## src/rtl/lsu_ctrl.sv

```systemverilog
// Load/store sequencer between the memory stage and a word-organised dmem.
// Word-crossing accesses are split into two back-to-back word accesses when SPLIT_EN=1.
module lsu_ctrl #(
  parameter bit SPLIT_EN = 1'b1
) (
  input  logic        clk,
  input  logic        rst_n,
  input  logic        req_valid,
  output logic        req_ready,
  input  logic        req_we,
  input  logic [1:0]  req_size,
  input  logic        req_unsigned,
  input  logic [31:0] req_addr,
  input  logic [31:0] req_wdata,
  output logic        resp_valid,
  output logic        resp_err,
  output logic [31:0] resp_rdata,
  output logic        mem_we,
  output logic [3:0]  mem_be,
  output logic [29:0] mem_addr,
  output logic [31:0] mem_wd,
  input  logic [31:0] mem_rd
);

  localparam logic [2:0] IDLE = 3'd0;
  localparam logic [2:0] ACC0 = 3'd1;
  localparam logic [2:0] ACC1 = 3'd2;
  localparam logic [2:0] CAP  = 3'd3;
  localparam logic [2:0] RESP = 3'd4;
  localparam logic [2:0] ERR  = 3'd5;

  // Byte enables of word 0 (hi=0) or word 1 (hi=1) for a size/offset pair.
  function automatic logic [3:0] lane_be(input logic [1:0] size, input logic [1:0] off,
                                         input logic hi);
    logic [7:0] m;
    case (size)
      2'b00:   m = 8'h01;
      2'b01:   m = 8'h03;
      2'b10:   m = 8'h0F;
      default: m = 8'h00;
    endcase
    m = m << off;
    return hi ? m[7:4] : m[3:0];
  endfunction

  function automatic logic [31:0] lane_wd(input logic [31:0] wd, input logic [1:0] off,
                                          input logic hi);
    logic [63:0] w;
    w = {32'b0, wd} << {off, 3'b000};
    return hi ? w[63:32] : w[31:0];
  endfunction

  logic [2:0]  state, state_nx;
  logic        r_we, r_uns;
  logic [1:0]  r_size;
  logic [31:0] r_addr, r_wdata, lo_word;

  logic        accept, acc_split, r_split;
  logic [3:0]  acc_be0, r_be1;
  logic [31:0] acc_wd0, r_wd1;
  logic [63:0] rd64;
  logic [31:0] sh, rd_ext;

  assign accept    = req_valid && (state == IDLE);
  assign acc_be0   = lane_be(req_size, req_addr[1:0], 1'b0);
  assign acc_split = lane_be(req_size, req_addr[1:0], 1'b1) != 4'b0;
  assign acc_wd0   = lane_wd(req_wdata, req_addr[1:0], 1'b0);
  assign r_be1     = lane_be(r_size, r_addr[1:0], 1'b1);
  assign r_split   = r_be1 != 4'b0;
  assign r_wd1     = lane_wd(r_wdata, r_addr[1:0], 1'b1);

  assign req_ready  = (state == IDLE);
  assign resp_valid = (state == RESP) || (state == ERR);
  assign resp_err   = (state == ERR);

  always_comb begin
    rd64 = r_split ? {mem_rd, lo_word} : {32'b0, mem_rd};
    sh   = 32'(rd64 >> {r_addr[1:0], 3'b000});
    case (r_size)
      2'b00:   rd_ext = r_uns ? {24'b0, sh[7:0]}  : {{24{sh[7]}}, sh[7:0]};
      2'b01:   rd_ext = r_uns ? {16'b0, sh[15:0]} : {{16{sh[15]}}, sh[15:0]};
      default: rd_ext = sh;
    endcase
  end

  always_comb begin
    state_nx = state;
    case (state)
      IDLE: if (accept) begin
        if (req_size == 2'b11 || (acc_split && !SPLIT_EN)) state_nx = ERR;
        else                                                 state_nx = ACC0;
      end
      ACC0:    state_nx = r_split ? ACC1 : (r_we ? RESP : CAP);
      ACC1:    state_nx = r_we ? RESP : CAP;
      CAP:     state_nx = RESP;
      RESP:    state_nx = IDLE;
      ERR:     state_nx = IDLE;
      default: state_nx = IDLE;
    endcase
  end

  always_ff @(posedge clk or negedge rst_n) begin
    if (!rst_n) begin
      state      <= IDLE;
      r_we       <= 1'b0;
      r_uns      <= 1'b0;
      r_size     <= '0;
      r_addr     <= '0;
      r_wdata    <= '0;
      lo_word    <= '0;
      resp_rdata <= '0;
      mem_we     <= 1'b0;
      mem_be     <= '0;
      mem_addr   <= '0;
      mem_wd     <= '0;
    end else begin
      state <= state_nx;
      if (accept) begin
        r_we    <= req_we;
        r_uns   <= req_unsigned;
        r_size  <= req_size;
        r_addr  <= req_addr;
        r_wdata <= req_wdata;
      end

      // Memory port is registered: each access is loaded on the edge entering its state.
      if (state == IDLE && state_nx == ACC0) begin
        mem_addr <= req_addr[31:2];
        mem_be   <= acc_be0;
        mem_we   <= req_we && (acc_be0 != 4'b0);
        mem_wd   <= acc_wd0;
      end else if (state == ACC0 && state_nx == ACC1) begin
        mem_addr <= r_addr[31:2] + 30'd1;
        mem_be   <= r_be1;
        mem_we   <= r_we;
        mem_wd   <= r_wd1;
      end else begin
        mem_we <= 1'b0;
        mem_be <= '0;
        mem_wd <= '0;
      end

      if (state == ACC1 && !r_we) lo_word <= mem_rd;

      // Zero is loaded on entry to ERR / store RESP so it is already visible with resp_valid.
      if (state == CAP)
        resp_rdata <= rd_ext;
      else if (state_nx == ERR || state_nx == RESP)
        resp_rdata <= '0;
    end
  end

endmodule

```

## config.mk

```make
export PLATFORM = ihp-sg13g2
export DESIGN_NAME = lsu_ctrl
export DESIGN_NICKNAME = d
export VERILOG_FILES = /design/src/rtl/lsu_ctrl.sv
export SDC_FILE = /design/constraint.sdc
export NUM_CORES = 1
export LEC_CHECK = 0
export BUFFER_PORTS_ARGS = -buffer_cell sg13g2_buf_4
export CAP_MARGIN = 20
export CORE_UTILIZATION = 61
export CTS_BUF_LIST = sg13g2_buf_16
export CTS_CLUSTER_DIAMETER = 200
export DETAILED_ROUTE_END_ITERATION = 12
export PLACE_DENSITY = 0.88
export SYNTH_ARGS = -nofsm -noshare
export SYNTH_HDL_FRONTEND = slang
export SYNTH_SLANG_ARGS = --single-unit
```

## constraint.sdc

```tcl
create_clock -name clk -period 2.66 [get_ports clk]
set_input_delay 0.266 -clock clk [delete_from_list [all_inputs] [get_ports clk]]
set_output_delay 0.266 -clock clk [all_outputs]
set_load 0.02 [all_outputs]
```

==> results of run 1 <==
==> stage by stage <==
step	utilization	setup slack, ps
after global routing	0.7902	532.8
final	0.7902	679.4
after global placement	0.7172	834.1
after CTS	0.7902	702.4
after detailed placement	0.7172	721.3
after floorplan	-	1430
==> per-layer routing <==
layer / track usage / part of all wire / up-vias
Metal1: - / - / 4737
Metal4: 0.004772 / 0.061 / 8
Metal2: 0.3462 / 0.51 / 4739
Metal3: 0.2072 / 0.43 / 471
Metal5: 0 / 0.00087 / -
==> report_power, final <==
group          internal [uW]  total (uW)  switching, uW
registers               5350        5960            607
clock network           2670        3710           1040
logic                   1880        4040           2170
==> registers in the layout, summed over array words and instances, names as in the netlist <==
signal and flops:
r_uns 1, mem_wd 32, mem_be 4, r_wdata 24, mem_we 1, state 3
r_size 2, r_addr 32, r_we 1, resp_rdata 32, lo_word 24, mem_addr 30
==> cells in the final DEF (no fill, tap or decap) <==
master,n
a21oi_1,56
nand2b_1,38
inv_1,73
buf_16,49
nor4_1,7
nand2_1,157
and3_1,3
nor3_2,3
nand3b_1,6
o21ai_1,128
nand3_1,36
nor4_2,9
dfrbpq_1,186
a221oi_1,11
mux2_2,1
xor2_1,11
and2_1,28
nor2_2,2
mux2_1,120
a22oi_1,37
and4_1,11
xnor2_1,16
buf_4,204
nor3_1,15
a21o_1,24
buf_1,133
or3_1,3
nor2_1,34
buf_2,3
nor2b_1,8
nand4_1,34
or2_1,5
==> cell type report <==
cell class	instances	area (um^2)	share of cell area
inverters	67	364.7	0.01495
clock buffers	49	2223	0.09108
repair buffers	340	3954	0.1620
flip-flops and latches	186	9112	0.3734
multi-input cells	803	8716	0.3572
clock inverters	6	32.66	0.001338
==> worst max path at each step <==
stage,startpoint,endpoint,depth (start not counted)
2_1_floorplan,r_addr[3]$_DFFE_PN0P_,mem_addr[24]$_DFFE_PN0P_,8
3_3_place_gp,r_size[1]$_DFFE_PN0P_,mem_addr[29]$_DFFE_PN0P_,7
3_5_place_dp,state[0]$_DFF_PN0_,mem_addr[29]$_DFFE_PN0P_,7
4_1_cts,state[0]$_DFF_PN0_,mem_addr[29]$_DFFE_PN0P_,7
5_1_grt,state[1]$_DFF_PN0_,mem_addr[29]$_DFFE_PN0P_,7
6_report,state[1]$_DFF_PN0_,mem_addr[29]$_DFFE_PN0P_,7
==> cell families (layout without fill, tap and decap cells) <==
| group | after synthesis | in the layout | synth area share |
|---|---|---|---|
| AO/OA/AOI/OAI | 256 | 256 | 0.1313 |
| XOR/XNOR | 27 | 27 | 0.02030 |
| buffers and inverters | 174 | 462 | 0.07642 |
| flip-flops | 186 | 186 | 0.4721 |
| multiplexers | 121 | 121 | 0.1138 |
| AND/OR/NAND/NOR | 399 | 399 | 0.1860 |
==> worst max-delay path, stage by stage, from the launching register on <==
cell and delay [ps]:
dfrbpq_1 190, buf_1 140, nand2b_1 310, nor2_1 480
buf_1 260, buf_1 220, and4_1 210, nor4_2 50
==> impl_metrics.py, run 1 <==
metrics = {
    "detailed_routing": {
        "wl_metal2_um": 23750,
        "drt_first_iter_violations": 1024,
        "metal3_length_um": 20280,
        "avgRoutedWirePerCell_um": 32.36,
        "vias": 9955,
        "via_per_inst": 6.861,
        "wl_um": 46960,
        "metal4_wirelength_um": 2880,
        "antenna_left": 0,
        "first_pass_iters": 5,
        "drc": 0,
    },
    "logic_synthesis": {
        "netlist.area_leader.share": 0.4721,
        "synth_area_leaders": "dfrbpq_1 47%, mux2_1 11%, o21ai_1 6.0%",
        "synth_largest_area_cell": "dfrbpq_1",
        "synth_nets": 1266,
        "synth.distinct_cells": 33,
        "synth_commonest_cells": "186 x dfrbpq_1, 157 x nand2_1, 128 x o21ai_1",
        "synthFlopType": "dfrbpq_1",
        "synth_area_um2": 19300,
        "ys_seq_area_frac": 0.4721,
        "synth_most_common_cell": "dfrbpq_1",
        "synth_area_per_cell_um2": 16.60,
        "ys_warn_count": 1,
        "ys_ff_latch": 186,
        "syn-instance-count": 1163,
    },
    "sta": {
        "grt_setup_unrepaired": "no",
        "slew_violations": 0,
        "max_slew.worst_pin.slew_ps": 520.1,
        "period_needed_ps": 1981,
        "fmax_ghz": 0.5049,
        "tns_ps": 0,
        "final.period_utilization": 0.7446,
        "setup_viol": 0,
        "drv_fanout": 1,
        "skew_ps": 8.367,
        "slew_headroom": 0.7926,
        "holdWs_ps": 145.2,
        "hold_violations": 0,
    },
    "outcome": {
        "violations": "max-fanout violations",
        "status": "complete, but fails checks",
    },
    "floorplanning": {
        "dieArea_um2": 45320,
        "core_um2": 30880,
        "taps": 0,
        "core.rowCount": 46,
        "io_pins": 205,
        "dieWidth_um": 212.9,
        "start_util": 0.6251,
        "dieHeight_um": 212.9,
    },
    "grt": {
        "grt-ovfl-total": 0,
        "gr-usage-all-layers": 0.1358,
        "antenna_found_initial": 0,
        "grt_pass1_vias": 9896,
        "grt_pass1_wl_um": 71150,
        "grt_max_degree": 17,
    },
    "clock_network": {
        "cts_buffer_depth": 3,
        "h-tree-depth": 5,
        "cts_made_buffers": 49,
        "cts_tree": "done",
        "cts_resized": 0,
        "cts_hold_buf": 0,
        "cts_sinks": 186,
        "clk_pin_slew_worst_paths_ps": 20,
        "root_buffer": "buf_16",
        "postCtsSetupRepairBufs": 0,
        "insertion_delay_ps": 290,
    },
    "placement": {
        "routabilityCongestion": 0.5407,
        "dp_hpwl_um": 34690,
        "place_area_um2": 22150,
        "io_buffers": 204,
        "dp_cells": 1396,
    },
    "worst_setup_path": {
        "cp.arrival_ps": 2140,
        "critPathKind": "register to register",
        "critPathLaunchType": "register",
        "r2r_start": "state[1]$_DFF_PN0_",
        "required_ps": 2820,
        "rr_worst_depth": 7,
        "cp_max_fo": 8,
        "reg2reg_slack_ps": 680,
        "r2r-end": "mem_addr[29]$_DFFE_PN0P_",
        "end_kind": "register",
    },
    "power_and_ir_drop": {
        "peakVddDrop_v": 0.008904,
        "p_total_uw": 13720,
        "p_per_area_nw_per_um2": 562.1,
        "leakagePower_uw": 0.6453,
    },
    "finish": {
        "area_growth_syn_to_layout_pct": 26.41,
        "layout.nets": 1550,
        "layout-drive-gt1-share": 0.1868,
        "final_area_um2": 24400,
        "num_antenna_cells": 0,
        "layout.cells.non_filler": 1451,
        "n_fill_cell": 1131,
    },
    "worst_hold_path": {
        "holdPathStages": 3,
        "hold_class": "input port to register",
        "whs_endpoint": "mem_wd[3]$_DFF_PN0_",
        "worstHoldStart": "req_wdata[3]",
    },
    "flow_run": {
        "cap_violations": 0,
    },
}
No activity file was read; power rests on OpenSTA's default activity.
==> inputs of run 2 (changes only) <==
--- a/config.mk
+++ b/config.mk
@@ -5,13 +5,14 @@
 export SDC_FILE = /design/constraint.sdc
 export NUM_CORES = 1
 export LEC_CHECK = 0
+export ABC_AREA = 1
 export BUFFER_PORTS_ARGS = -buffer_cell sg13g2_buf_4
 export CAP_MARGIN = 20
-export CORE_UTILIZATION = 61
+export CORE_UTILIZATION = 51
 export CTS_BUF_LIST = sg13g2_buf_16
 export CTS_CLUSTER_DIAMETER = 200
 export DETAILED_ROUTE_END_ITERATION = 12
-export PLACE_DENSITY = 0.88
+export PLACE_DENSITY = 0.79
 export SYNTH_ARGS = -nofsm -noshare
 export SYNTH_HDL_FRONTEND = slang
 export SYNTH_SLANG_ARGS = --single-unit
==> constraint.sdc (replaced) <==
create_clock -name clk -period 1.8 [get_ports clk]
set_input_delay 0.18 -clock clk [delete_from_list [all_inputs] [get_ports clk]]
set_output_delay 0.18 -clock clk [all_outputs]
set_load 0.02 [all_outputs]
==> impl_metrics.py, run 2 <==
metrics = {
    "logic_synthesis": {
        "synth.distinct_cells": 24,
        "synth_area_leaders": "dfrbpq_1 52%, o21ai_1 9.9%, nand2_1 9.3%",
        "synth_area_per_cell_um2": 14.43,
        "netlist.area_leader.share": 0.5175,
        "synth_largest_area_cell": "dfrbpq_1",
        "ys_warn_count": 1,
        "ys_seq_area_frac": 0.5175,
        "synth_area_um2": 18370,
        "synthFlopType": "dfrbpq_1",
        "synth_nets": 1376,
        "ys_ff_latch": 194,
        "syn-instance-count": 1273,
        "synth_commonest_cells": "235 x nand2_1, 201 x o21ai_1, 194 x dfrbpq_1",
        "synth_most_common_cell": "nand2_1",
    },
    "finish": {
        "area_growth_syn_to_layout_pct": 36.29,
        "layout_commonest_cell": "nand2_1",
        "layout-drive-gt1-share": 0.1946,
        "final_area_um2": 25030,
        "layout.nets": 1783,
        "num_antenna_cells": 0,
        "mostFrequentLayoutCells": "231 x nand2_1, 213 x buf_1, 208 x buf_4",
        "layout.cells.non_filler": 1680,
    },
    "worst_setup_path": {
        "cpPeakStageDelay_ps": 180,
        "cp.arrival_ps": 2470,
        "crit_family": "simple AND/OR/NAND/NOR gates",
        "cpMaxStageDelayCell": "dfrbpq_1",
        "path_buf_inv": 3,
        "critPathKind": "register to register",
        "required_ps": 1960,
        "crit_chain": "nand2_2, nor3_2, nand4_1, buf_1, nor3_2, nand4_1, nor3_2, nand4_1, nor3_2, nand4_1, nor3_2, nand3_1, buf_1, buf_2, and2_1, nor3_2, nor3_2, a21oi_1",
        "cp_common_cell": "nor3_2",
        "end_kind": "register",
        "cp_max_fo": 3,
        "critPathLaunchType": "register",
    },
    "floorplanning": {
        "dieArea_um2": 50520,
        "io_pins": 205,
        "dieHeight_um": 224.8,
        "taps": 0,
        "core_um2": 35030,
        "dieWidth_um": 224.8,
        "start_util": 0.5243,
        "core.rowCount": 49,
    },
    "power_and_ir_drop": {
        "p_clk_frac": 0.255,
        "intPower_uw": 15100,
        "switching_share": 0.3014,
        "leakagePower_uw": 0.8412,
        "seqPwrFrac": 0.417,
        "combPwrFrac": 0.329,
        "p_sw_uw": 6516,
        "p_per_area_nw_per_um2": 863.5,
        "peakVddDrop_v": 0.02321,
    },
    "flow_run": {
        "cap_violations": 0,
    },
    "placement": {
        "io_buffers": 204,
        "dp_hpwl_um": 36260,
        "routabilityCongestion": 0.5558,
        "dp_cells": 1602,
        "place_area_um2": 22300,
        "pre_cts_ws_ps": -327.4,
    },
    "sta": {
        "finalWorstSetupSlack_ps": -514.5,
        "grt_setup_unrepaired": "yes",
        "max_slew.worst_pin.slew_ps": 291.0,
        "tns_ps": -2839,
        "hold_violations": 0,
        "final.period_utilization": 1.286,
        "setup_viol": 10,
        "slew_headroom": 0.8839,
        "period_needed_ps": 2314,
        "fmax_ghz": 0.4321,
        "slew_violations": 0,
        "skew_ps": 9.426,
        "drv_fanout": 1,
    },
    "detailed_routing": {
        "via_per_inst": 6.270,
        "drt_first_iter_violations": 697,
        "vias": 10534,
        "drc": 0,
        "avgRoutedWirePerCell_um": 27.93,
        "wl_um": 46920,
        "antenna_left": 0,
        "first_pass_iters": 5,
    },
    "outcome": {
        "status": "complete, but fails checks",
        "violations": "max-fanout violations, negative setup slack",
    },
    "clock_network": {
        "clk_pin_slew_worst_paths_ps": 20,
        "cts_hold_buf": 0,
        "root_buffer": "buf_16",
        "cts_buffer_depth": 3,
        "cts_tree": "done",
        "cts_made_buffers": 49,
        "h-tree-depth": 5,
        "insertion_delay_ps": 290,
        "cts_sinks": 194,
    },
    "grt": {
        "grt_pass1_wl_um": 72170,
        "grt_max_degree": 17,
        "grt-ovfl-total": 0,
        "gr-usage-all-layers": 0.1219,
        "antenna_found_initial": 0,
        "grt_pass1_vias": 10387,
    },
    "worst_hold_path": {
        "hold_class": "input port to register",
    },
}
run 2: cell count changes after synthesis, moves of 21 or more:
cell,delta
buf_2,-47
nand4_1,-21
and2_1,-23
nand2_1,+78
o21ai_1,+73
inv_1,+74
nor2_1,+54
nand3_1,+44
buf_1,+48
nand2b_1,-23
mux2_1,-115
a21oi_1,+66
run 2: per-layer routing:
metal	up-vias	GRT usage	routed length [um]
Metal1	5181	-	-
Metal2	4949	0.3148	24420
Metal3	402	0.1831	20050
Metal4	2	0.004585	2438
Metal5	-	0	12
run 2: power groups by stage:
stage	clock [uW]	combinational [uW]	sequential, uW
2_1_floorplan	0	3450	9210
3_3_place_gp	0	6380	8960
3_5_place_dp	0	6570	9010
4_1_cts	5490	6730	8980
5_1_grt	5690	7770	9120
6_report	5510	7100	9000
run 2: tightest hold or removal path, stage by stage:
cell and delay [ps]:
buf_4 60, nand2_1 40, o21ai_1 40
run 2: repair_timing:
item / CTS / global route
endpoints found under the setup margin: 28 / 78
setup buffers: 33 / 14
pin swaps: 5 / 18
gates resized for setup: 12 / 51
run 2: cells by family (layout without fill, tap and decap cells):
group,count (synthesis),in the layout,share of synthesized area
compound gates,372,372,0.1915
simple gates,463,463,0.2016
buf+inv,230,637,0.07735
mux,5,5,0.004940
flops,194,194,0.5175
xor+xnor,9,9,0.007113
run 2: layout make-up:
type                            count  area, um^2
Clock buffer                       49        2223
Clock inverter                      2       10.89
Inverter                          141       772.9
Timing Repair Buffer              445        4928
Multi-Input combinational cell    849        7590
Sequential cell                   194        9509
Fill cell                        1588        9996
run 2: worst paths after layout:
kind                            slack (ps)              startpoint                  endpoint  cells past startpoint
worst max-delay path                  -510   r_addr[3]$_DFFE_PN0P_  mem_addr[26]$_DFFE_PN0P_                     18
worst min-delay path                    70             req_addr[3]     r_addr[3]$_DFFE_PN0P_                      3
worst max register to register        -510   r_addr[3]$_DFFE_PN0P_  mem_addr[26]$_DFFE_PN0P_                     18
worst min register to register         290  r_wdata[8]$_DFFE_PN0P_    r_wdata[8]$_DFFE_PN0P_                      2
max in group asynchronous             1100                   rst_n    lo_word[8]$_DFFE_PN0P_                      4
min in group asynchronous              300                   rst_n   lo_word[18]$_DFFE_PN0P_                      2
run 2: stage by stage:
step | util | power, uW | hold slack (ps)
detailed placement | 0.6367 | 15580 | 279.4
floorplan | - | 12660 | 265.7
CTS | 0.7085 | 21200 | 43.24
global placement | 0.6367 | 15350 | 275.3
finish | 0.7146 | 21620 | 71.01
global route | 0.7146 | 22580 | 43.21
==> inputs of run 3 (changes only) <==
--- a/config.mk
+++ b/config.mk
@@ -5,14 +5,13 @@
 export SDC_FILE = /design/constraint.sdc
 export NUM_CORES = 1
 export LEC_CHECK = 0
-export ABC_AREA = 1
 export BUFFER_PORTS_ARGS = -buffer_cell sg13g2_buf_4
 export CAP_MARGIN = 20
 export CORE_UTILIZATION = 51
 export CTS_BUF_LIST = sg13g2_buf_16
 export CTS_CLUSTER_DIAMETER = 200
 export DETAILED_ROUTE_END_ITERATION = 12
-export PLACE_DENSITY = 0.79
+export PLACE_DENSITY = 0.78
 export SYNTH_ARGS = -nofsm -noshare
 export SYNTH_HDL_FRONTEND = slang
 export SYNTH_SLANG_ARGS = --single-unit
==> impl_metrics.py, run 3 (synthesis gave the netlist of run 1 again) <==
metrics = {
    "outcome": {
        "status": "complete, but fails checks",
        "violations": "max-fanout violations",
    },
    "detailed_routing": {
        "routed.top_layer": "Metal5",
        "antenna_left": 0,
        "metal4_wirelength_um": 2215,
        "avgRoutedWirePerCell_um": 31.17,
        "drt_first_iter_violations": 722,
        "wl_um": 46010,
        "wl_metal2_um": 23420,
        "via_per_inst": 6.660,
        "metal3_length_um": 20300,
        "drc": 0,
        "first_pass_iters": 5,
        "vias": 9830,
    },
    "placement": {
        "routabilityCongestion": 0.5206,
        "dp_hpwl_um": 35560,
        "dp_cells": 1421,
        "io_buffers": 204,
        "place_area_um2": 22370,
    },
    "grt": {
        "grt-ovfl-total": 0,
        "gr-usage-all-layers": 0.1148,
        "grt_pass1_vias": 9917,
        "grt_max_degree": 17,
        "antenna_found_initial": 0,
        "grt_pass1_wl_um": 70560,
    },
    "finish": {
        "area_growth_syn_to_layout_pct": 27.56,
        "multi_input_area_um2": 8716,
        "layout.nets": 1575,
        "n_fill_cell": 1772,
        "reg_top3": "mem_wd: 32 flops, r_addr: 32 flops, resp_rdata: 32 flops",
        "layout_commonest_cell": "buf_4",
        "mostFrequentLayoutCells": "206 x buf_4, 186 x dfrbpq_1, 157 x nand2_1",
        "regArea_um2": 9112,
        "layout.cells.non_filler": 1476,
        "num_antenna_cells": 0,
        "layout-drive-gt1-share": 0.1890,
        "final_area_um2": 24620,
    },
    "sta": {
        "drv_fanout": 1,
        "fmax_ghz": 0.5972,
        "hold_violations": 0,
        "skew_ps": 6.040,
        "final.period_utilization": 0.9303,
        "grt_setup_unrepaired": "no",
        "max_slew.worst_pin.slew_ps": 447.7,
        "tns_ps": 0,
        "period_needed_ps": 1675,
        "setup_viol": 0,
        "slew_violations": 0,
        "slew_headroom": 0.8214,
    },
    "clock_network": {
        "cts_resized": 0,
        "cts_buffer_depth": 3,
        "cts_made_buffers": 49,
        "root_buffer": "buf_16",
        "cts_tree": "done",
        "insertion_delay_ps": 290,
        "clk_pin_slew_worst_paths_ps": 20,
        "cts_sinks": 186,
        "postCtsSetupRepairBufs": 0,
        "h-tree-depth": 5,
        "cts_hold_buf": 0,
    },
    "floorplanning": {
        "dieWidth_um": 229.6,
        "start_util": 0.5164,
        "io_pins": 205,
        "core.rowCount": 51,
        "taps": 0,
        "core_um2": 37380,
        "dieHeight_um": 229.6,
        "dieArea_um2": 52690,
    },
    "worst_hold_path": {
        "hold_class": "input port to register",
    },
    "worst_setup_path": {
        "crit_family": "buffers and inverters",
        "critPathLaunchType": "register",
        "end_kind": "register",
        "cpPeakStageDelay_ps": 210,
        "critPathKind": "register to register",
        "path_buf_inv": 5,
        "cp_common_cell": "buf_1",
        "cpMaxStageDelayCell": "dfrbpq_1",
        "crit_chain": "buf_1, buf_1, buf_1, buf_1, buf_1, nand2_1, o21ai_1, a21o_1, nand3_1, nand4_1",
        "cp_max_fo": 8,
        "reg2reg_slack_ps": 130,
        "cp.arrival_ps": 1840,
        "required_ps": 1960,
    },
    "power_and_ir_drop": {
        "peakVddDrop_v": 0.02149,
        "p_per_area_nw_per_um2": 822.3,
        "leakagePower_uw": 1.013,
    },
    "flow_run": {
        "cap_violations": 0,
    },
}
[run 3: cell count changes in the layout (fill, tap and decap cells not counted), moves of 44 or more]
| cell | delta |
|---|---|
| a21oi_1 | -49 |
| buf_1 | -63 |
| inv_1 | -67 |
| mux2_1 | +115 |
| nand2_1 | -74 |
| nand3_1 | -44 |
| nor2_1 | -48 |
| o21ai_1 | -73 |
[run 3: cell type report]
| class | count | area share |
|---|---|---|
| Sequential cell | 186 | 0.3701 |
| Multi-Input combinational cell | 803 | 0.3540 |
| Timing Repair Buffer | 365 | 0.1696 |
| Clock buffer | 49 | 0.09027 |
| Inverter | 67 | 0.01481 |
| Clock inverter | 6 | 0.001326 |
[run 3: worst reg2reg max path: stages (launching register included)]
cell	delay, ps
dfrbpq_1	210
buf_1	170
buf_1	170
buf_1	160
buf_1	180
buf_1	210
nand2_1	80
o21ai_1	60
a21o_1	140
nand3_1	100
nand4_1	70
[run 3: worst paths after layout]
path,from,end,depth (start not counted)
worst max-delay path,r_addr[0]$_DFFE_PN0P_,resp_rdata[27]$_DFFE_PN0P_,10
worst min-delay path,req_wdata[2],mem_wd[2]$_DFF_PN0_,3
worst max register to register,r_addr[0]$_DFFE_PN0P_,resp_rdata[27]$_DFFE_PN0P_,10
worst min register to register,lo_word[11]$_DFFE_PN0P_,lo_word[11]$_DFFE_PN0P_,2
max in group asynchronous,rst_n,r_addr[3]$_DFFE_PN0P_,4
min in group asynchronous,rst_n,lo_word[17]$_DFFE_PN0P_,2
[run 3: layer usage]
layer / vias up / GRT usage
Metal1: 4794 / -
Metal2: 4632 / 0.2873
Metal3: 398 / 0.1804
Metal4: 6 / 0.001987
Metal5: - / 0
[run 3: per-stage QoR]
step                      total power (uW)  worst slack (ps)  utilization  hold slack [ps]
after CTS                            20220             168.8       0.6587            43.04
after global placement               14500             252.8       0.5983            272.4
after detailed placement             14670             161.1       0.5983            279.4
after global routing                 21080             3.527       0.6587            45.67
after floorplan                      12620             569.9            -            262.3
final                                20250             125.5       0.6587            67.59
[run 3: report_power, final]
group          total (uW)  switching (uW)  internal [uW]
registers            8750             844           7910
logic                6000            3150           2850
clock network        5490            1540           3950
total               20200            5530          14700
